==> src/rtl/cfg_write_ctrl.sv <==
// Configuration write controller: collects NUM_REGS payload bytes plus an XOR
// checksum byte from a byte stream and commits them to the config registers.
module cfg_write_ctrl #(
  parameter  int unsigned DATA_W   = 8,
  parameter  int unsigned NUM_REGS = 11,
  parameter  int unsigned TIMEOUT  = 50000,
  localparam int unsigned CNT_W    = $clog2(NUM_REGS + 2)
) (
  input  logic              clk,
  input  logic              rst_n,
  input  logic              start_wr,
  input  logic              rxrdy,
  input  logic [DATA_W-1:0] rx_data,
  input  logic              abort,
  output logic              shift_rxregs,
  output logic              load_confregs,
  output logic              done_wr,
  output logic              err_wr,
  output logic              busy,
  output logic [CNT_W-1:0]  byte_cnt,
  output logic [2:0]        wr_leds
);

  localparam int unsigned IDLE_W = $clog2(TIMEOUT + 1);

  // State encoding doubles as the LED code.
  typedef enum logic [2:0] {
    S_IDLE = 3'd0,
    S_RECV = 3'd1,
    S_LOAD = 3'd2,
    S_DONE = 3'd3,
    S_ERR  = 3'd7
  } state_t;

  state_t              state, state_d;
  logic [CNT_W-1:0]    cnt_d;
  logic [DATA_W-1:0]   acc, acc_d;
  logic [IDLE_W-1:0]   idle_cnt, idle_d;
  logic                shift_d;

  // Next-state, counters and checksum accumulator.
  always_comb begin
    state_d = state;
    cnt_d   = byte_cnt;
    acc_d   = acc;
    idle_d  = idle_cnt;
    shift_d = 1'b0;
    case (state)
      S_IDLE: begin
        if (rxrdy && start_wr && !abort) begin
          state_d = S_RECV;
          cnt_d   = CNT_W'(1);
          acc_d   = rx_data;
          idle_d  = '0;
          shift_d = 1'b1;
        end
      end
      S_RECV: begin
        if (abort || !start_wr) begin
          state_d = S_IDLE;
          cnt_d   = '0;
        end else if (rxrdy) begin
          idle_d = '0;
          if (byte_cnt == CNT_W'(NUM_REGS)) begin
            cnt_d   = CNT_W'(NUM_REGS + 1);
            state_d = (rx_data == acc) ? S_LOAD : S_ERR;
          end else begin
            cnt_d   = byte_cnt + CNT_W'(1);
            acc_d   = acc ^ rx_data;
            shift_d = 1'b1;
          end
        end else begin
          idle_d = idle_cnt + IDLE_W'(1);
          if (idle_d == IDLE_W'(TIMEOUT)) state_d = S_ERR;
        end
      end
      S_LOAD: state_d = S_DONE;
      S_DONE: begin
        state_d = S_IDLE;
        cnt_d   = '0;
      end
      S_ERR: begin
        if (!start_wr) begin
          state_d = S_IDLE;
          cnt_d   = '0;
        end
      end
      default: begin
        state_d = S_IDLE;
        cnt_d   = '0;
      end
    endcase
  end

  // State and registered outputs, decoded from the next state.
  always_ff @(posedge clk or negedge rst_n) begin
    if (!rst_n) begin
      state         <= S_IDLE;
      byte_cnt      <= '0;
      acc           <= '0;
      idle_cnt      <= '0;
      shift_rxregs  <= 1'b0;
      load_confregs <= 1'b0;
      done_wr       <= 1'b0;
      err_wr        <= 1'b0;
      busy          <= 1'b0;
      wr_leds       <= 3'd0;
    end else begin
      state         <= state_d;
      byte_cnt      <= cnt_d;
      acc           <= acc_d;
      idle_cnt      <= idle_d;
      shift_rxregs  <= shift_d;
      load_confregs <= (state_d == S_LOAD);
      done_wr       <= (state_d == S_DONE);
      err_wr        <= (state_d == S_ERR);
      busy          <= (state_d == S_RECV) || (state_d == S_LOAD) || (state_d == S_DONE);
      wr_leds       <= 3'(state_d);
    end
  end

endmodule

==> config.mk <==
export PLATFORM = ihp-sg13g2
export DESIGN_NAME = cfg_write_ctrl
export DESIGN_NICKNAME = d
export VERILOG_FILES = /design/src/rtl/cfg_write_ctrl.sv
export SDC_FILE = /design/constraint.sdc
export NUM_CORES = 1
export LEC_CHECK = 0
export BUFFER_PORTS_ARGS = -buffer_cell sg13g2_buf_4
export CORE_AREA = 35 35 118 121
export CTS_CLUSTER_DIAMETER = 120
export DETAILED_ROUTE_END_ITERATION = 8
export DIE_AREA = 0 0 153 156
export PLACE_DENSITY_LB_ADDON = 0.12
export SLEW_MARGIN = 20
export SYNTH_ARGS = -nofsm -noshare
export SYNTH_HDL_FRONTEND = slang
export SYNTH_SLANG_ARGS = --single-unit
==> constraint.sdc <==
create_clock -name clk -period 1.9 [get_ports clk]
set_clock_uncertainty 0.15 [all_clocks]
set_input_delay 0.38 -clock clk [delete_from_list [all_inputs] [get_ports clk]]
set_output_delay 0.38 -clock clk [all_outputs]
set_load 0.05 [all_outputs]
==> key figures <==
Status
  – Outcome: finished, final reports clean

Power and ir drop
  – Lkg Pwr: 191 nW
  – Peak supply drop: 2.42 mV
  – Tot Pwr: 1.56 mW
  – Power Density: 380 nW/um2

Drt
  – Wire per inst: 23.0 um
  – Vias: 1696
  – Vias/cell: 6.12
  – Antenna viol nets, final: 0
  – TritonRoute pass-1 iters: 4
  – DR iter-0 viols: 119
  – Routed WL: 6370 um
  – Remaining DRCs: 0

Hold path
  – Hold Crit Start: byte_cnt[3]
  – Hold Crit Class: flop to flop
  – Worst hold stages: 2

Worst setup path
  – Reg2Reg Capture Point: busy
  – WS Path Type: flop to flop
  – CP Capture Type: flop
  – Worst Reg2Reg Path Length in Cells: 6
  – Worst-path maximum fanout: 8
  – Critical path launch point: idle_cnt[0]
  – FF-to-FF setup slack: 0.45 ns
  – Crit start category: flop
  – Worst path arrival time: 1.39 ns
  – Worst setup endpoint: busy
  – Worst r2r src: idle_cnt[0]
  – Required time worst endpoint: 1.85 ns

Placement
  – Dpl cell area: 3960 um2
  – # port buffers: 24
  – Dpl ws: 0.271 ns
  – Gp weighted congestion: 0.509
  – Dpl hpwl: 5060 um
  – # placed instances: 263

GRT
  – Global route total overflow: 0
  – GRT Util Overall: 3.66%
  – Largest net degree at the start of global routing: 9
  – Initial antenna violation count: 0
  – Global-route wire length before repair: 10100 um
  – Vias in the first global route: 1634

Clock tree
  – Post-CTS sizing: 0
  – Worst-path clk slew: 0.04 ns
  – Longest Clk Path Bufs: 2
  – Clock sink count: 35
  – TritonCTS buffer count: 9
  – Clk root buf: buf_4
  – Hold Buf Count CTS: 0
  – Setup Fix Bufs, Post-CTS: 0
  – Worst skew pair latency: 0.22 ns
  – Htree depth: 3
  – CTS tree: done

STA
  – Slew HR: 87.7%
  – Pins over their slew limit: 0
  – Hold WS: 0.155 ns
  – RSZ-0062 raised after global routing: no
  – Setup violations, final: 0
  – Max-fanout violation count: 0
  – Setup TNS: 0 ns
  – Final Hold Viols: 0
  – Min cycle time layout: 1.45 ns
  – Fmax: 0.691 GHz
  – Measured slew at the worst slew-check pin: 0.309 ns
  – Final Cycle Share: 76.1%
  – Worst Slack Setup Final: 0.453 ns

Yosys
  – Synth Warn #: 1
  – Synthesized cell area: 3550 um2
  – #FFs+latches synth: 35
  – Post-synthesis sequential area ratio: 48.4%
  – Count of cell types in the netlist: 28
  – Syn nets: 244
  – Synth Instances: 231
  – Syn_area_per_cell: 15.3 um2

Layout
  – Final instance area: 4110 um2
  – Final Util: 59.9%
  – Fillers: 380
  – Most frequent cells in the layout: 46 x o21ai_1, 35 x dfrbpq_1, 34 x buf_4
  – NumNets Final: 287
  – Most common cell after layout, fill and taps aside: o21ai_1
  – Share of cells above drive strength 1: 14.1%
  – Post-Layout Cell Count: 277
  – Diodes inserted: 0
  – Area Overhead vs Synth: 16.0%

Floorplan
  – IO Pins: 25
  – TAP cells: 0
  – Core ar.: 6870 um2
  – Die H: 156 um
  – Row count: 22
  – Starting Density: 51.6%
  – Die Wd: 153 um
  – Die ar.: 23900 um2

Job
  – Max-cap viol count: 0
logic make-up after synthesis:
group	after synthesis	synth area share, %
and+or+nand+nor	92	23.8
AOI/OAI and AO/OA	74	19.4
DFF	35	48.4
buffers and inverters	18	3.33
xor gates and xnor gates	10	4.09
muxes	2	1.02
state kept, by name, summed over array words and instances, names as in the netlist:
name and count:
acc 8, busy 1, byte_cnt 4, done_wr 1, err_wr 1, idle_cnt 16
load_confregs 1, shift_rxregs 1, state 2
synthesized netlist by cell type (all sizes together):
master | number | share of area, %
dfrbpq | 35 | 48
nand4 | 7 | 2.1
nor3 | 3 | 1.2
a21oi | 26 | 7.0
nor2 | 18 | 3.7
buf | 9 | 1.9
or4 | 1 | 0.41
nand2b | 5 | 1.3
or3 | 1 | 0.36
a22oi | 1 | 0.31
inv | 9 | 1.4
and3 | 3 | 1.1
or2 | 3 | 0.77
xnor2 | 9 | 3.7
nand2 | 14 | 2.9
mux2 | 2 | 1.0
nand3 | 22 | 5.6
nor2b | 5 | 1.3
o21ai | 46 | 12
nand3b | 1 | 0.36
and2 | 6 | 1.5
nor4 | 3 | 1.2
a21o | 1 | 0.36
xor2 | 1 | 0.41
layout make-up:
| class | count | area (um2) | area share [%] |
|---|---|---|---|
| flip-flops and latches | 35 | 1710 | 41.7 |
| multi-input cells | 178 | 1710 | 41.6 |
| repair buffers | 41 | 479 | 11.6 |
| clock buffers | 9 | 131 | 3.18 |
| inverters | 9 | 49.0 | 1.19 |
| clock inverters | 5 | 27.2 | 0.662 |
power breakdown:
part	internal (mW)	switching, mW
Combinational	0.0601	0.0725
Clock	0.181	0.176
Sequential	1.04	0.0267
routing by layer:
layer	vias to the layer above	track usage, %	wire length [um]
Metal1	934	-	-
Metal2	740	9.21	3440
Metal3	22	5.80	2820
Metal4	0	0	108
Metal5	-	0	0
critical path: stages (launching register included):
cell	delay (ns)
dfrbpq_1	0.26
nand3_1	0.16
nor4_2	0.32
mux2_1	0.25
a21oi_2	0.08
nor2b_1	0.05
o21ai_1	0.07
worst min path at each step:
| stage | endpoint | slack, ns |
|---|---|---|
| final | byte_cnt[3] | 0.15 |
| after global placement | byte_cnt[3] | 0.14 |
| after detailed placement | byte_cnt[3] | 0.15 |
| after global routing | acc[7] | 0.16 |
| after floorplan | idle_cnt[15] | 0.13 |
| after CTS | byte_cnt[3] | 0.16 |
No activity file was read; power rests on OpenSTA's default activity.
